## src/rtl/s4ga_array.sv

```systemverilog
// s4ga_array: streamed-configuration LUT array; each frame carries K input indices and a 2**K-bit mask.
// Optional macro S4GA_SYNC_EN selects two-phase evaluation (committed copy swapped once per sweep).
module s4ga_array #(
  parameter int unsigned N     = 16,
  parameter int unsigned K     = 4,
  parameter int unsigned SI_W  = 4,
  parameter int unsigned OUT_W = 8
) (
  input  logic                 clk,
  input  logic                 rst,
  input  logic                 si_valid,
  input  logic [SI_W-1:0]      si,
  output logic [OUT_W-1:0]     out,
  output logic [$clog2(N)-1:0] lut_idx,
  output logic                 sweep_done
);

  localparam int unsigned N_W       = $clog2(N);
  localparam int unsigned IDX_SPAN  = 1 << N_W;
  localparam int unsigned IDX_SEGS  = (N_W + SI_W - 1) / SI_W;
  localparam int unsigned MASK_W    = 1 << K;
  localparam int unsigned MASK_SEGS = (MASK_W + SI_W - 1) / SI_W;
  localparam int unsigned MAX_SEGS  = (IDX_SEGS > MASK_SEGS) ? IDX_SEGS : MASK_SEGS;
  localparam int unsigned SEG_W     = $clog2(MAX_SEGS) + 1;
  localparam int unsigned K_W       = $clog2(K + 1);
  localparam int unsigned SR_W      = (MAX_SEGS > 1) ? (MAX_SEGS - 1) * SI_W : SI_W;
  localparam int unsigned CAT_W     = SR_W + SI_W;

  logic [SR_W-1:0]     sr_q, sr_d;
  logic [K-1:0]        ins_q, ins_d;
  logic [N_W-1:0]      n_q, n_d;
  logic [K_W-1:0]      k_q, k_d;
  logic [SEG_W-1:0]    seg_q, seg_d;
  logic [N-1:0]        luts_q, luts_d;
  logic                done_q, done_d;
`ifdef S4GA_SYNC_EN
  logic [N-1:0]        cur_q, cur_d;
`endif

  logic [CAT_W-1:0]    cat;
  logic [N_W-1:0]      idx;
  logic [MASK_W-1:0]   mask;
  logic [N-1:0]        state;
  logic [IDX_SPAN-1:0] state_ext;
  logic                in_bit;
  logic                wr_bit;
  logic                idx_phase;
  logic                last_seg;
  logic                last_lut;

  // Field assembled from earlier beats plus the current one, MSB-first.
  assign cat  = {sr_q, si};
  assign idx  = cat[N_W-1:0];
  assign mask = cat[MASK_W-1:0];

`ifdef S4GA_SYNC_EN
  assign state = cur_q;
  assign out   = cur_q[OUT_W-1:0];
`else
  assign state = luts_q;
  assign out   = luts_q[OUT_W-1:0];
`endif

  // Indices beyond N-1 land in the zero padding and read as 0.
  always_comb begin
    state_ext        = '0;
    state_ext[N-1:0] = state;
  end

  assign in_bit     = state_ext[idx];
  assign wr_bit     = mask[ins_q];
  assign idx_phase  = (k_q != K_W'(K));
  assign last_seg   = idx_phase ? (seg_q == SEG_W'(IDX_SEGS - 1))
                                : (seg_q == SEG_W'(MASK_SEGS - 1));
  assign last_lut   = (n_q == N_W'(N - 1));
  assign lut_idx    = n_q;
  assign sweep_done = done_q;

  always_comb begin
    sr_d   = sr_q;
    ins_d  = ins_q;
    n_d    = n_q;
    k_d    = k_q;
    seg_d  = seg_q;
    luts_d = luts_q;
    done_d = 1'b0;
`ifdef S4GA_SYNC_EN
    cur_d  = cur_q;
`endif
    if (si_valid) begin
      sr_d = cat[SR_W-1:0];
      if (!last_seg) begin
        seg_d = seg_q + SEG_W'(1);
      end else begin
        seg_d = '0;
        if (idx_phase) begin
          ins_d = K'({ins_q, in_bit});
          k_d   = k_q + K_W'(1);
        end else begin
          k_d          = '0;
          luts_d[n_q]  = wr_bit;
          n_d          = last_lut ? '0 : n_q + N_W'(1);
          done_d       = last_lut;
`ifdef S4GA_SYNC_EN
          // Commit the whole sweep, including the LUT written this edge.
          if (last_lut) cur_d = luts_d;
`endif
        end
      end
    end
  end

  always_ff @(posedge clk) begin
    if (rst) begin
      sr_q   <= '0;
      ins_q  <= '0;
      n_q    <= '0;
      k_q    <= '0;
      seg_q  <= '0;
      luts_q <= '0;
      done_q <= 1'b0;
`ifdef S4GA_SYNC_EN
      cur_q  <= '0;
`endif
    end else begin
      sr_q   <= sr_d;
      ins_q  <= ins_d;
      n_q    <= n_d;
      k_q    <= k_d;
      seg_q  <= seg_d;
      luts_q <= luts_d;
      done_q <= done_d;
`ifdef S4GA_SYNC_EN
      cur_q  <= cur_d;
`endif
    end
  end

endmodule

```

## config.mk

```make
export PLATFORM = asap7
export DESIGN_NAME = s4ga_array
export DESIGN_NICKNAME = d
export VERILOG_FILES = /design/src/rtl/s4ga_array.sv
export SDC_FILE = /design/constraint.sdc
export NUM_CORES = 1
export LEC_CHECK = 0
export BUFFER_PORTS_ARGS = -buffer_cell BUFx2_ASAP7_75t_R
export CAP_MARGIN = 20
export CELL_PAD_IN_SITES_DETAIL_PLACEMENT = 1
export CELL_PAD_IN_SITES_GLOBAL_PLACEMENT = 1
export CORE_MARGIN = 1.5
export CORE_UTILIZATION = 40
export CORNER = BC
export DETAILED_ROUTE_END_ITERATION = 12
export GPL_ROUTABILITY_DRIVEN = 0
export PLACE_DENSITY_LB_ADDON = 0.1
export REMOVE_ABC_BUFFERS = 1
export SLEW_MARGIN = 20
export SYNTH_ARGS = -nofsm -noshare
export SYNTH_HDL_FRONTEND = slang
export SYNTH_SLANG_ARGS = --single-unit
```

## constraint.sdc

```tcl
# times in ps, capacitances in fF
create_clock -name clk -period 200 [get_ports clk]
set_clock_uncertainty 20 [all_clocks]
set_input_delay 30 -clock clk [delete_from_list [all_inputs] [get_ports clk]]
set_output_delay 30 -clock clk [all_outputs]
set_load 2 [all_outputs]
```

## asap7_excerpts/config.mk

```make
# Some lines of asap7/config.mk
# A value set with ?= is a default, which the design's own settings replace.
export DONT_USE_CELLS          = *x1p*_ASAP7* *xp*_ASAP7*
export DONT_USE_CELLS          += SDF* ICG*
export MIN_ROUTING_LAYER       ?= M2
export MIN_CLK_ROUTING_LAYER   ?= M4
export MAX_ROUTING_LAYER       ?= M7
```

## asap7_excerpts/tech.lef

```lef
# Some lines of asap7/lef/asap7_tech_1x_201209.lef
LAYER M1
  TYPE ROUTING ;
  DIRECTION VERTICAL ;
  PITCH 0.036 ;
  WIDTH 0.018 ;
END M1
LAYER M2
  TYPE ROUTING ;
  DIRECTION HORIZONTAL ;
  WIDTH 0.018 ;
  PITCH 0.045 0.036 ;
END M2
LAYER M3
  TYPE ROUTING ;
  DIRECTION VERTICAL ;
  PITCH 0.036 ;
  WIDTH 0.018 ;
END M3
LAYER M4
  TYPE ROUTING ;
  DIRECTION HORIZONTAL ;
  PITCH 0.048 ;
  WIDTH 0.024 ;
END M4
LAYER M5
  TYPE ROUTING ;
  DIRECTION VERTICAL ;
  PITCH 0.048 ;
  WIDTH 0.024 ;
END M5
LAYER M6
  TYPE ROUTING ;
  DIRECTION HORIZONTAL ;
  PITCH 0.064 ;
  WIDTH 0.032 ;
END M6
LAYER M7
  TYPE ROUTING ;
  DIRECTION VERTICAL ;
  PITCH 0.064 ;
  WIDTH 0.032 ;
  TYPE ROUTING ;
  DIRECTION VERTICAL ;
END M7
# Some lines of asap7/lef/asap7sc7p5t_28_R_1x_220121a.lef
SITE asap7sc7p5t
  CLASS CORE ;
  SIZE 0.054 BY 0.270 ;
END asap7sc7p5t
```

## asap7_excerpts/setRC.tcl

```tcl
# Some lines of asap7/setRC.tcl
# Resistance in kohm and capacitance in fF, per um of wire. Final timing uses extracted values instead.
set_layer_rc -layer M2 -resistance 4.62311E-02 -capacitance 1.84542E-01
set_layer_rc -layer M3 -resistance 3.63251E-02 -capacitance 1.53955E-01
set_layer_rc -layer M4 -resistance 2.03083E-02 -capacitance 1.89434E-01
set_layer_rc -layer M5 -resistance 1.93005E-02 -capacitance 1.71593E-01
set_layer_rc -layer M6 -resistance 1.18619E-02 -capacitance 1.76146E-01
set_layer_rc -layer M7 -resistance 1.25311E-02 -capacitance 1.47030E-01
set_wire_rc -signal -resistance 3.23151E-02 -capacitance 1.73323E-01
set_wire_rc -clock -resistance 5.13971E-02 -capacitance 1.44549E-01
```

## asap7_excerpts/cells.lib

```liberty
/* Parts of the Liberty data used for synthesis and timing (excerpt, values as in the source). It
   holds, for a selection of cell families, the type with the most instances after synthesis (run
   1). It also covers part of the worst setup path after synthesis (run 1). Some of that path's arcs
   have their delay table, in full. All files have the units and conditions of the first. Other
   cells, attributes and tables are omitted. */
/* asap7/lib/NLDM/asap7sc7p5t_AO_RVT_FF_nldm_211120.lib.gz */
library (asap7sc7p5t_AO_RVT_FF_nldm_211120) {
  delay_model : table_lookup;
  capacitive_load_unit (1,ff);
  leakage_power_unit : "1pW";
  time_unit : "1ps";
  voltage_unit : "1V";
  nom_temperature : 0;
  nom_voltage : 0.77;
  operating_conditions (PVT_0P77V_0C) {
    process : 1;
    temperature : 0;
    voltage : 0.77;
  }
  lu_table_template (delay_template_7x7_x1) {
    variable_1 : input_net_transition;
    variable_2 : total_output_net_capacitance;
  }
  cell (AO21x1_ASAP7_75t_R) {
    area : 0.08748;
    pin (Y) {
      direction : output;
      function : "(A1 * A2) + (B)";
      timing () {
        related_pin : "A2";
        timing_sense : positive_unate;
        timing_type : combinational;
        cell_fall (delay_template_7x7_x1) {
          index_1 ("5, 10, 20, 40, 80, 160, 320");
          index_2 ("0.72, 1.44, 2.88, 5.76, 11.52, 23.04, 46.08");
          values ( \
            "13.5205, 15.6911, 19.4653, 26.3651, 39.7711, 66.3741, 119.53", \
            "14.8948, 17.0571, 20.8193, 27.7271, 41.1169, 67.7302, 120.902", \
            "17.4909, 19.6835, 23.4778, 30.3877, 43.7983, 70.4115, 123.585", \
            "21.1703, 23.4258, 27.2584, 34.3194, 47.8001, 74.4034, 127.569", \
            "26.5069, 28.8672, 32.8303, 39.9146, 53.4545, 80.2446, 133.423", \
            "34.1768, 36.7735, 40.9373, 48.097, 61.5962, 88.3598, 141.811", \
            "45.7735, 48.6897, 53.2838, 60.7222, 74.4077, 100.927, 154.238" \
          );
        }
      }
    }
    pin (A1) {
      direction : input;
      capacitance : 0.620008;
      rise_capacitance : 0.620008;
      fall_capacitance : 0.611597;
    }
    pin (A2) {
      direction : input;
      capacitance : 0.634173;
      rise_capacitance : 0.634173;
      fall_capacitance : 0.634001;
    }
    pin (B) {
      direction : input;
      capacitance : 0.634463;
      rise_capacitance : 0.626818;
      fall_capacitance : 0.634463;
    }
  }
}
/* asap7/lib/NLDM/asap7sc7p5t_INVBUF_RVT_FF_nldm_220122.lib.gz */
library (asap7sc7p5t_INVBUF_RVT_FF_nldm_211120) {
  cell (BUFx2_ASAP7_75t_R) {
    area : 0.0729;
    leakage_power () {
      value : 86.9786;
    }
    pin (Y) {
      direction : output;
      function : "A";
    }
    pin (A) {
      direction : input;
      capacitance : 0.577042;
      rise_capacitance : 0.577042;
      fall_capacitance : 0.576706;
    }
  }
  cell (INVx1_ASAP7_75t_R) {
    area : 0.04374;
    leakage_power () {
      value : 32.6162;
    }
    pin (Y) {
      direction : output;
      function : "!A";
    }
    pin (A) {
      direction : input;
      capacitance : 0.683716;
      rise_capacitance : 0.683678;
      fall_capacitance : 0.683716;
    }
  }
}
/* asap7/lib/NLDM/asap7sc7p5t_SIMPLE_RVT_FF_nldm_211120.lib.gz */
library (asap7sc7p5t_SIMPLE_RVT_FF_nldm_250407) {
  lu_table_template (delay_template_7x7) {
    variable_1 : input_net_transition;
    variable_2 : total_output_net_capacitance;
  }
  cell (NAND2x1_ASAP7_75t_R) {
    area : 0.08748;
    cell_leakage_power : 73.0228;
    leakage_power () {
      value : 73.0228;
    }
    pin (Y) {
      direction : output;
      function : "(!A) + (!B)";
    }
    pin (A) {
      direction : input;
      capacitance : 1.07898;
      rise_capacitance : 1.07898;
      fall_capacitance : 1.04531;
    }
    pin (B) {
      direction : input;
      capacitance : 1.08055;
      rise_capacitance : 1.07894;
      fall_capacitance : 1.08055;
    }
  }
  cell (NOR2x1_ASAP7_75t_R) {
    area : 0.08748;
    cell_leakage_power : 45.8729;
    leakage_power () {
      value : 45.8729;
    }
    pin (Y) {
      direction : output;
      function : "(!A * !B)";
    }
    pin (A) {
      direction : input;
      capacitance : 1.08944;
      rise_capacitance : 1.05275;
      fall_capacitance : 1.08944;
    }
    pin (B) {
      direction : input;
      capacitance : 1.10419;
      rise_capacitance : 1.10419;
      fall_capacitance : 1.10223;
    }
  }
  cell (OR5x1_ASAP7_75t_R) {
    area : 0.11664;
    pin (Y) {
      direction : output;
      function : "(A) + (B) + (C) + (D) + (E)";
      timing () {
        related_pin : "E";
        timing_sense : positive_unate;
        timing_type : combinational;
        cell_fall (delay_template_7x7) {
          index_1 ("5, 10, 20, 40, 80, 160, 320");
          index_2 ("0.72, 1.44, 2.88, 5.76, 11.52, 23.04, 46.08");
          values ( \
            "31.5083, 34.6834, 39.835, 48.3359, 63.0679, 90.3514, 143.77", \
            "32.3439, 35.5111, 40.6736, 49.1681, 63.9006, 91.1815, 144.6", \
            "33.7983, 36.968, 42.1233, 50.6051, 65.3382, 92.6386, 146.06", \
            "36.176, 39.3605, 44.5211, 53.0345, 67.7755, 95.0875, 148.482", \
            "39.1863, 42.4702, 47.7857, 56.4203, 71.3412, 98.781, 152.188", \
            "43.464, 46.8916, 52.3713, 61.2829, 76.4368, 104.05, 157.606", \
            "50.9656, 54.6716, 60.5459, 69.905, 85.5438, 113.487, 167.243" \
          );
        }
      }
    }
    pin (A) {
      direction : input;
      capacitance : 0.56734;
      rise_capacitance : 0.56734;
      fall_capacitance : 0.565436;
    }
    pin (B) {
      direction : input;
      capacitance : 0.522478;
      rise_capacitance : 0.511084;
      fall_capacitance : 0.522478;
    }
    pin (C) {
      direction : input;
      capacitance : 0.520474;
      rise_capacitance : 0.508527;
      fall_capacitance : 0.520474;
    }
    pin (D) {
      direction : input;
      capacitance : 0.52088;
      rise_capacitance : 0.508005;
      fall_capacitance : 0.52088;
    }
    pin (E) {
      direction : input;
      capacitance : 0.561649;
      rise_capacitance : 0.547954;
      fall_capacitance : 0.561649;
    }
  }
}
/* asap7/lib/NLDM/asap7sc7p5t_SEQ_RVT_FF_nldm_220123.lib */
library (asap7sc7p5t_SEQ_RVT_FF_nldm_220123) {
  lu_table_template (delay_template_7x7) {
    variable_1 : input_net_transition;
    variable_2 : total_output_net_capacitance;
  }
  cell (DFFHQNx1_ASAP7_75t_R) {
    area : 0.2916;
    leakage_power () {
      value : 150.698;
    }
    pin (QN) {
      direction : output;
      function : "IQN";
      timing () {
        related_pin : "CLK";
        timing_sense : non_unate;
        timing_type : rising_edge;
        cell_fall (delay_template_7x7) {
          index_1 ("5, 10, 20, 40, 80, 160, 320");
          index_2 ("0.72, 1.44, 2.88, 5.76, 11.52, 23.04, 46.08");
          values ( \
            "32.221, 35.789, 41.5655, 50.4255, 65.2031, 92.4605, 145.878", \
            "33.746, 37.3171, 43.095, 51.954, 66.7169, 93.9906, 147.409", \
            "36.461, 40.0331, 45.8049, 54.6668, 69.46, 96.7046, 150.123", \
            "40.3932, 43.9543, 49.7248, 58.5865, 73.3693, 100.627, 154.045", \
            "45.564, 49.1282, 54.8955, 63.7651, 78.5317, 105.809, 159.231", \
            "52.3004, 55.8437, 61.6145, 70.4879, 85.2735, 112.537, 165.966", \
            "60.604, 64.1543, 69.9242, 78.7897, 93.5819, 120.861, 174.31" \
          );
        }
      }
    }
    pin (CLK) {
      direction : input;
      capacitance : 0.52201;
      rise_capacitance : 0.517449;
      fall_capacitance : 0.52201;
    }
    pin (D) {
      direction : input;
      capacitance : 0.62135;
      rise_capacitance : 0.62135;
      fall_capacitance : 0.619256;
    }
    ff (IQN,IQNN) {
      clocked_on : "CLK";
      next_state : "!D";
    }
  }
}
```

== The excerpt's cells in the synthesized netlist (run 1) ==
{| class="wikitable"
|+ Instances and area
! library cell !! count !! area (µm²)
|-
| DFFHQNx1 || 43 || 12.539
|-
| NOR2x1 || 39 || 3.412
|-
| NAND2x1 || 36 || 3.149
|-
| INVx1 || 34 || 1.487
|-
| BUFx2 || 26 || 1.895
|-
| AO21x1 || 24 || 2.100
|-
| OR5x1 || 1 || 0.117
|-
| other types (19) || 119 || 13.895
|-
| total || 322 || 38.593
|}

== Cell delays on the worst setup path before layout (run 1) ==
No wires, ideal clock.

* Path type: reg2reg
* Launch clock arrival: 0.0 ps

{| class="wikitable"
|+ Arcs
! library cell !! arc !! edges !! input slew (ps) !! fanout !! load capacitance (fF) !! cell delay (ps)
|-
| DFFHQNx1 || CLK->QN || rise->fall || 0.0 || 7 || 5.06 || 46.7
|-
| OR2x2 || A->Y || fall->fall || 34.9 || 1 || 0.63 || 21.2
|-
| OR4x1 || D->Y || fall->fall || 6.6 || 2 || 1.27 || 27.9
|-
| BUFx3 || A->Y || fall->fall || 12.9 || 10 || 6.29 || 19.4
|-
| OR5x1 || E->Y || fall->fall || 13.7 || 3 || 2.84 || 41.1
|-
| AO21x1 || A2->Y || fall->fall || 22.4 || 1 || 0.95 || 18.6
|-
| AOI221x1 || C->Y || fall->rise || 8.6 || 1 || 0.62 || 9.6
|}

* Data arrival time: 184.7 ps
* Required time: 166.3 ps
* Setup slack: -18.4 ps

==> results.yml, run 1 <==
routing:
  drc_errors: 0
  routedWlPerCell_um: 1.88
  wl_m4_um: 25
  viasPerCell: 6.46
  finalWirelength_um: 833
  drtIter0Drc: 27
  wl_m2_um: 353
  m3_wirelength_um: 437
  detail-route-antenna-nets: 0
  vias: 2870
  firstDrtPassIters: 4
pwr:
  power_density_nw_per_um2: 15900
  peakVddDrop_uv: 4900
  leakage_nw: 29.8
cts:
  cts_sinks: 43
  worstSkewPairLatency_ps: 43
  cts_buffers: 5
  clkSlewWorstSetupHoldPaths_ps: 34
  cts_htree_levels: 2
  cts_tree: "built"
  clk_path_buf_depth: 2
  cts_root_buf: "BUFx2"
worst_setup_path:
  critical-path-top-delay-family: "simple AND/OR/NAND/NOR gates"
  crit_type: "reg -> reg"
  crit_path_frequent_cell: "OR4x1"
  worst_setup_path_end_kind: "flip-flop"
  start_kind: "flip-flop"
  cp_slowest_stage_delay_ps: 43
  critical_path_required_ps: 213
  crit_chain: "OR2x2, OR4x1, BUFx6f, OR4x1, NAND2x1, AND4x1"
  critPathArrivalTime_ps: 220
  worst-path-buf-inv: 1
  critPathMaxFanout: 19
  cp_slowest_cell: "DFFHQNx1"
timing:
  worstMarginPinSlew_ps: 50.5
  slew_headroom: 0.842
  hold_violations: 0
  setup_slack_ps: -6.95
  hold_slack_ps: 2.54
  rsz0062_at_grt: "true"
  period_minus_slack_ps: 207
  finalSetupViolCount: 10
  drv_slew: 0
  max_freq_mhz: 4830
  min_period_over_period: 1.03
logic_synthesis:
  yosys_warnings: 1
  avgSynthCellArea_um2: 0.120
  synth.distinct_cells: 26
  synthCells: 322
  syn-cell-area_um2: 38.6
  synth-seq-cells: 43
  synth-seq-area-share: 0.325
layout:
  multiInputGateArea_um2: 22.2
  fin_util: 0.493
  nets: 380
  ff_latch_area_um2: 12.6
  syn2layout_area_growth_pct: 18.1
  fillers: 667
  drive_above_1_share: 0.369
  diodes: 0
die:
  io_pins: 20
  rows: 35
  die_y_um: 12.8
  floorplan.initialDensity: 0.418
  die-area_um2: 164
  coreArea_um2: 92.4
  fp.dieW_um: 12.8
hold_path:
  hold_path_class: "in -> reg"
placement:
  port_buffers: 19
  dp_hpwl_um: 591
global_route:
  grt_remaining_overflow: 0
  track_usage: 0.0622
  grt_pass1_wl_mm: 1.36
  grt_max_degree: 26
  grt_pass1_vias: 2834
status:
  violations: "setup timing"
  status: "finished, violations left"
flow_run:
  max_cap_viol_count: 0
[kinds of logic (layout without fill, tap and decap cells)]
family,after synthesis,after routing,synth area share
AO/OA/AOI/OAI,72,72,0.232
XOR/XNOR,5,5,0.0208
buffers and inverters,65,117,0.100
flip-flops,43,43,0.325
AND/OR/NAND/NOR,137,137,0.322
[final timing paths]
| kind | cells past startpoint | startpoint | slack, ps | to |
|---|---|---|---|---|
| setup / recovery | 6 | seg_q[1] | -7 | luts_q[11] |
| hold / removal | 3 | si[3] | 3 | sr_q[3] |
| setup reg to reg | 6 | seg_q[1] | -7 | luts_q[11] |
| hold reg to reg | 2 | luts_q[15] | 28 | luts_q[15] |
[area by class of cell]
type / instances / share of cell area
clock buffers: 6 / 0.0131
clock inverters: 2 / 0.00384
inverters: 34 / 0.0326
multi-input cells: 214 / 0.488
flip-flops and latches: 43 / 0.275
well taps: 70 / 0.0448
repair buffers: 75 / 0.142
[timing repair]
action | in CTS | in global routing
setup buffers | 11 | 3
pin swaps | 12 | 9
resized for setup | 2 | 4
hold endpoints to repair | 6 | 0
gates cloned | 0 | 2
endpoints found under the setup margin | 18 | 21
hold buffers | 5 | 0
[routing by layer]
metal	vias to the layer above	GRT usage	part of all wire
M1	1199	-	-
M2	1578	0.139	0.42
M3	70	0.134	0.52
M4	23	0.0140	0.030
M5	0	0.0122	0.019
M6	0	0	0
M7	-	0	0
[power breakdown]
group          switching, W  total [W]  internal (W)  leakage [nW]
Sequential       0.00000957   0.000348      0.000339          7.07
Clock              0.000122   0.000198     0.0000759         0.576
Combinational     0.0000967   0.000180     0.0000837          22.1
Total              0.000228   0.000727      0.000498          29.8
[flip-flops by register name (all words and copies together) (netlist names)]
signal and flops:
ins_q 4, k_q 3, lut_idx 4, luts_q 16, seg_q 3, sr_q 12, sweep_done 1
[cells in the final DEF, fill, tap and decap left out, types with 2 or more instances in the layout]
cell	netlist	final
OAI21x1	2	2
OR4x1	16	16
XOR2x2	2	2
AO21x1	24	22
BUFx3	4	45
OR3x1	13	12
BUFx2	26	30
BUFx6f	1	5
INVx1	34	34
AND3x1	6	6
OA21x2	4	4
DFFHQNx1	43	42
AND2x2	16	16
NAND2x1	36	36
AND4x1	7	7
AOI221x1	14	14
AO21x2	0	2
NOR2x1	39	39
OR2x2	2	2
OA211x2	23	23
XNOR2x2	3	3
[cells in the mapped netlist (all sizes together)]
cell | n | area share
OR5 | 1 | 0.0030
INV | 34 | 0.039
NOR2 | 39 | 0.088
NOR3 | 1 | 0.0042
AND4 | 7 | 0.019
OAI21 | 2 | 0.0060
AOI21 | 1 | 0.0030
AOI211 | 1 | 0.0045
OR2 | 2 | 0.0045
AO22 | 2 | 0.0068
AND2 | 16 | 0.036
AO32 | 1 | 0.0030
BUF | 31 | 0.062
AND3 | 6 | 0.014
AOI221 | 14 | 0.074
OA211 | 23 | 0.070
AO21 | 24 | 0.054
OR4 | 16 | 0.042
XOR2 | 2 | 0.0083
OR3 | 13 | 0.029
OA21 | 4 | 0.011
XNOR2 | 3 | 0.012
DFFHQN | 43 | 0.32
NAND2 | 36 | 0.082
[metrics by stage]
| step | TNS (ps) | power (W) | cell area [um2] | setup slack, ps | cells |
|---|---|---|---|---|---|
| 2_1_floorplan | -701 | 0.000471 | 36.2 | -42.0 | 291 |
| 3_3_place_gp | -45.5 | 0.000534 | 43.0 | -9.59 | 415 |
| 3_5_place_dp | -53.9 | 0.000534 | 43.0 | -11.4 | 415 |
| 4_1_cts | -33.7 | 0.000727 | 45.1 | -6.69 | 439 |
| 5_1_grt | -149 | 0.000748 | 45.6 | -13.5 | 444 |
| 6_report | -38.9 | 0.000727 | 45.6 | -6.95 | 444 |
[worst register-to-register path, stage by stage (launching register included)]
cell and delay, ps:
DFFHQNx1 43, OR2x2 19, OR4x1 29, BUFx6f 19, OR4x1 37, NAND2x1 11
AND4x1 22
(Power assumes the default switching activity.)
==> run 2, diff against run 1 <==
Settings changed: ABC_AREA from default to 1.
==> run 2 against run 1 <==
The run still ends with setup timing unresolved. Global-route usage down 0.13 points. Utilization is 0.66 points higher. Synthesized cell count rose by 9.6%. Maximum frequency is 2.2% lower. Critical path type unchanged. Largest power group unchanged. Highest routed layer unchanged.
==> results.yml, run 2 <==
cts:
  cts_buffers: 5
  clkSlewWorstSetupHoldPaths_ps: 32
  cts_sinks: 43
  cts_root_buf: "BUFx2"
  clk_path_buf_depth: 2
  worstSkewPairLatency_ps: 43
  cts_htree_levels: 2
  cts_tree: "built"
timing:
  rsz0062_at_grt: "true"
  finalSetupViolCount: 18
  setup_slack_ps: -11.6
  min_period_over_period: 1.06
  slew_headroom: 0.828
  worstMarginPinSlew_ps: 55.0
  hold_violations: 0
  drv_slew: 0
  max_freq_mhz: 4730
  period_minus_slack_ps: 212
worst_setup_path:
  worst_setup_path_end_kind: "flip-flop"
  start_kind: "flip-flop"
  critical_path_required_ps: 214
  critPathMaxFanout: 5
  critPathArrivalTime_ps: 226
  crit_type: "reg -> reg"
logic_synthesis:
  synth-xor-area-share: 0.00747
  synth-main-ff-cell: "DFFHQNx1"
  synth_common_cells: "NOR2x1 (55), INVx1 (51), DFFHQNx1 (43)"
  avgSynthCellArea_um2: 0.122
  yosysTopAreaCellShare: 0.292
  synth.distinct_cells: 26
  synthCells: 353
  synth_most_common_cell: "NOR2x1"
  syn-cell-area_um2: 43.0
  synth-seq-cells: 43
  synth_area_leader_cell: "DFFHQNx1"
  yosys.area_share.adder: 0
  synth_comb_area_leader: "simple AND/OR/NAND/NOR gates"
  synth-seq-area-share: 0.292
  synth_compound_area_frac: 0.270
  synth.area.top_cells: "DFFHQNx1 (29%), NOR2x1 (11%), AOI21x1 (9.0%)"
  yosys_warnings: 1
  yosys.area_share.simple: 0.303
  synth-async-reset-ratio: 0
die:
  fp.dieW_um: 13.4
  io_pins: 20
  floorplan.initialDensity: 0.417
  coreArea_um2: 103
  rows: 37
  die-area_um2: 179
  die_y_um: 13.4
global_route:
  grt_use_m3: 0.134
  grt_pass1_wl_mm: 1.40
  grt_remaining_overflow: 0
  grt_use_m4: 0.0149
  use_m2: 0.131
  grt_max_degree: 19
  track_usage: 0.0609
  grt_pass1_vias: 2870
  busiest_layer: "M3"
placement:
  dp_hpwl_um: 687
  place_area_um2: 48.1
  port_buffers: 19
  dpl_worst_slack_ps: -13.1
routing:
  viasPerCell: 6.02
  routedWlPerCell_um: 1.78
  drtIter0Drc: 47
  finalWirelength_um: 867
  detail-route-antenna-nets: 0
  vias: 2926
  drc_errors: 0
  firstDrtPassIters: 2
layout:
  syn2layout_area_growth_pct: 19.9
  largest-register: "luts_q"
  layout_common_cells: "NOR2x1 (55), INVx1 (51), DFFHQNx1 (41), BUFx3 (40), AOI21x1 (33)"
  stdcell_area_um2: 51.5
  drive_above_1_share: 0.325
  reg_top3: "luts_q x16, sr_q x12"
  diodes: 0
  fillers: 732
  nets: 418
  largest_reg_flops: 16
  layout_commonest_cell: "NOR2x1"
pwr:
  power_frac_comb: 0.233
  p_int_w: 0.000631
  clockPowerShare: 0.366
  switching_share: 0.284
  leakage_nw: 32.2
  power_density_nw_per_um2: 17100
  peakVddDrop_uv: 5360
  p_seq_frac: 0.401
  switchingPower_w: 0.000251
status:
  violations: "setup timing"
  status: "finished, violations left"
hold_path:
  hold_path_class: "in -> reg"
flow_run:
  max_cap_viol_count: 0
[run 2: changes by cell type after synthesis, sizes merged, moves of 16 or more]
cell   change
OR4       -16
OAI21     +26
NOR2      +22
INV       +23
AOI21     +32
OA211     -23
NAND2     -21
[run 2: per-stage QoR]
step	hold slack [ps]	power (W)	cells	setup TNS [ps]	utilization
after global placement	17.7	0.000564	464	-116	0.466
after CTS	0.356	0.000882	483	-126	0.492
final	1.91	0.000881	486	-145	0.500
after global routing	1.41	0.000905	486	-312	0.500
after floorplan	4.73	0.000497	327	-1693	-
after detailed placement	18.8	0.000565	464	-166	0.466
[run 2: kinds of logic (layout without fill, tap and decap cells)]
logic type      Yosys count  count (layout)
simple gates            117             117
buf+inv                  83             142
xor+xnor                  2               2
flops                    43              43
compound gates          108             108
[run 2: worst max-delay path, stage by stage (launching register included)]
cell and delay, ps:
DFFHQNx1 50, NOR2x1 14, NAND2x1 15, NOR2x2 12
OAI21x1 18, BUFx6f 18, INVx5 7, BUFx12f 14
NAND3x1 12, NOR2x1 10, NOR2x1 8
[run 2: worst paths after layout]
| path | cells past startpoint | startpoint | endpoint | slack [ps] |
|---|---|---|---|---|
| hold / removal | 3 | si[0] | sr_q[0] | 2 |
| setup / recovery | 10 | seg_q[1] | luts_q[5] | -12 |
| hold reg to reg | 1 | sr_q[3] | sr_q[7] | 19 |
| setup reg to reg | 10 | seg_q[1] | luts_q[5] | -12 |
[run 2: cell type report]
class	instances	area, um2	area share
clock buffer	8	1.47	0.0286
tap	74	2.16	0.0419
multi-input combinational	227	25.5	0.494
sequential	43	12.6	0.244
timing repair buffer	77	7.19	0.140
inverter	57	2.68	0.0521
[run 2: power by group through the flow]
stage / logic (W) / clock network, W / registers, W
floorplan: 0.000125 / 0 / 0.000373
global placement: 0.000199 / 0 / 0.000365
detailed placement: 0.000200 / 0 / 0.000365
CTS: 0.000204 / 0.000325 / 0.000353
global route: 0.000216 / 0.000335 / 0.000355
finish: 0.000205 / 0.000322 / 0.000353
[run 2: per-layer routing]
metal / up-vias / routed length [um] / share of wire
M1: 1230 / - / -
M2: 1629 / 360 / 0.42
M3: 51 / 464 / 0.54
M4: 16 / 24 / 0.028
M5: 0 / 18 / 0.021
M6: 0 / 0 / 0
M7: - / 0 / 0
[run 2: timing repair]
action | CTS | global route
cloned | 2 | 0
hold buffers | 6 | 0
pin swaps | 3 | 20
resized for setup | 6 | 7
setup buffers | 3 | 3
endpoints found under the hold margin | 12 | 0
setup endpoints to repair | 21 | 21
==> run 3, diff against run 2 <==
Settings changed: RECOVER_POWER from default to 100.
==> run 3 against run 2 <==
The run still ends with setup timing unresolved. Final cell count unchanged. First-iteration DRC count increased by 19%. Utilization shrank 0.071 points. Maximum frequency rose by 0.10%. Sequential share of layout area about the same. Critical endpoint is now luts_q[3].
==> results.yml, run 3 (synthesized netlist as in run 2, its figures left out) <==
routing:
  wl_m2_um: 357
  vias: 2912
  routedWlPerCell_um: 1.78
  top_layer_used: "M5"
  finalWirelength_um: 865
  drtIter0Drc: 56
  viasPerCell: 5.99
  m3_wirelength_um: 464
  detail-route-antenna-nets: 0
  drc_errors: 0
  wl_m4_um: 25
  firstDrtPassIters: 2
cts:
  cts_sinks: 43
  cts_buffers: 5
  worstSkewPairLatency_ps: 43
  cts_root_buf: "BUFx2"
  clkSlewWorstSetupHoldPaths_ps: 31
  cts_htree_levels: 2
  clk_path_buf_depth: 2
  cts_tree: "built"
die:
  die_y_um: 13.4
  coreArea_um2: 103
  floorplan.initialDensity: 0.417
  io_pins: 20
  rows: 37
  die-area_um2: 179
  fp.dieW_um: 13.4
global_route:
  grt_max_degree: 19
  track_usage: 0.0609
  grt_pass1_vias: 2870
  grt_remaining_overflow: 0
  grt_pass1_wl_mm: 1.40
worst_setup_path:
  worst_setup_path_end_kind: "flip-flop"
  crit_type: "reg -> reg"
  start_kind: "flip-flop"
  critical_path_required_ps: 214
  r2r-start: "ins_q[0]"
  critPathArrivalTime_ps: 225
  critPathMaxFanout: 9
  rr_endpoint: "luts_q[3]"
  rrSetupSlack_ps: -11
  worst-r2r-cell-count: 11
layout:
  layout_common_cells: "NOR2x1 (55), INVx1 (52), DFFHQNx1 (41), BUFx3 (36), BUFx2 (34)"
  stdcell_area_um2: 51.5
  fin_cells: 486
  largest_reg_flops: 16
  reg_top3: "luts_q x16, sr_q x12"
  drive_above_1_share: 0.323
  fillers: 736
  layout_commonest_cell: "NOR2x1"
  largest-register: "luts_q"
  multiInputGateArea_um2: 25.5
  diodes: 0
  syn2layout_area_growth_pct: 19.7
  fin_util: 0.499
  ff_latch_area_um2: 12.6
  nets: 418
timing:
  period_minus_slack_ps: 211
  max_freq_mhz: 4730
  setup_slack_ps: -11.4
  drv_slew: 0
  min_period_over_period: 1.06
  slew_headroom: 0.828
  hold_violations: 0
  worstMarginPinSlew_ps: 55.0
  rsz0062_at_grt: "true"
  finalSetupTns_ps: -143
  finalSetupViolCount: 18
pwr:
  totalPowerFinal_w: 0.000880
  peakVddDrop_uv: 5370
  power_frac_comb: 0.233
  p_seq_frac: 0.401
  p_int_w: 0.000630
  leakage_nw: 32.1
  clockPowerShare: 0.366
  switchingPower_w: 0.000251
  switching_share: 0.285
  power_density_nw_per_um2: 17100
flow_run:
  max_cap_viol_count: 0
hold_path:
  min_to: "sr_q[0]"
  hold_depth: 3
  hold_path_class: "in -> reg"
  hp-start: "si[0]"
status:
  status: "finished, violations left"
  violations: "setup timing"
placement:
  dp_hpwl_um: 687
  dp_cells: 464
  port_buffers: 19
  place_area_um2: 48.1
## run 3: cell count changes in the layout (fill, tap and decap cells not counted)
cell   delta
BUFx2     +4
BUFx3     -4
INVx1     +1
INVx2     -1
## run 3: worst max-delay path by stage
stage | startpoint | endpoint | slack (ps) | depth (start not counted)
final | ins_q[0] | luts_q[3] | -11 | 11
after global routing | ins_q[0] | luts_q[1] | -21 | 10
after CTS | ins_q[0] | luts_q[3] | -12 | 10
after detailed placement | k_q[1] | lut_idx[0] | -13 | 6
after global placement | k_q[1] | lut_idx[0] | -10 | 6
after floorplan | k_q[1] | luts_q[12] | -86 | 7
## run 3: through the flow
stage          hold slack [ps]  setup WS (ps)
4_1_cts                  0.356          -12.4
6_report                  1.95          -11.4
3_5_place_dp              18.8          -13.1
5_1_grt                   1.41          -21.1
2_1_floorplan             4.73          -85.8
3_3_place_gp              17.7          -9.51
## run 3: critical path, cell delays in order (launching register included)
cell and delay, ps:
DFFHQNx1 45, BUFx6f 21, INVx5 10, NOR2x1 10, NOR2x1 11, INVx1 9, AOI21x1 9, NAND2x1 11
NAND2x2 14, BUFx6f 17, NOR2x1 12, NOR2x2 8
## run 3: final cells by class
class	instances	area share
multi-input combinational	227	0.495
sequential	43	0.244
timing repair buffer	77	0.139
inverter	57	0.0519
tap	74	0.0419
clock buffer	8	0.0286
## run 3: layer usage
| layer | GRT usage | vias to the layer above |
|---|---|---|
| M1 | - | 1230 |
| M2 | 0.131 | 1615 |
| M3 | 0.134 | 51 |
| M4 | 0.0149 | 16 |
| M5 | 0.0125 | 0 |
| M6 | 0 | 0 |
| M7 | 0 | - |
## run 3: power groups by stage
stage | registers [W] | clock network (W) | logic, W
6_report | 0.000353 | 0.000322 | 0.000205
5_1_grt | 0.000355 | 0.000335 | 0.000215
3_3_place_gp | 0.000365 | 0 | 0.000199
4_1_cts | 0.000353 | 0.000325 | 0.000204
2_1_floorplan | 0.000373 | 0 | 0.000125
3_5_place_dp | 0.000365 | 0 | 0.000200
## run 3: what timing repair did
| item | CTS | global route |
|---|---|---|
| endpoints found under the setup margin | 21 | 21 |
| gates resized for setup | 6 | 7 |
| gates cloned | 2 | 0 |
| hold endpoints to repair | 12 | 0 |
| setup buffers | 3 | 3 |
| hold buffers | 6 | 0 |
| pin swaps | 3 | 20 |
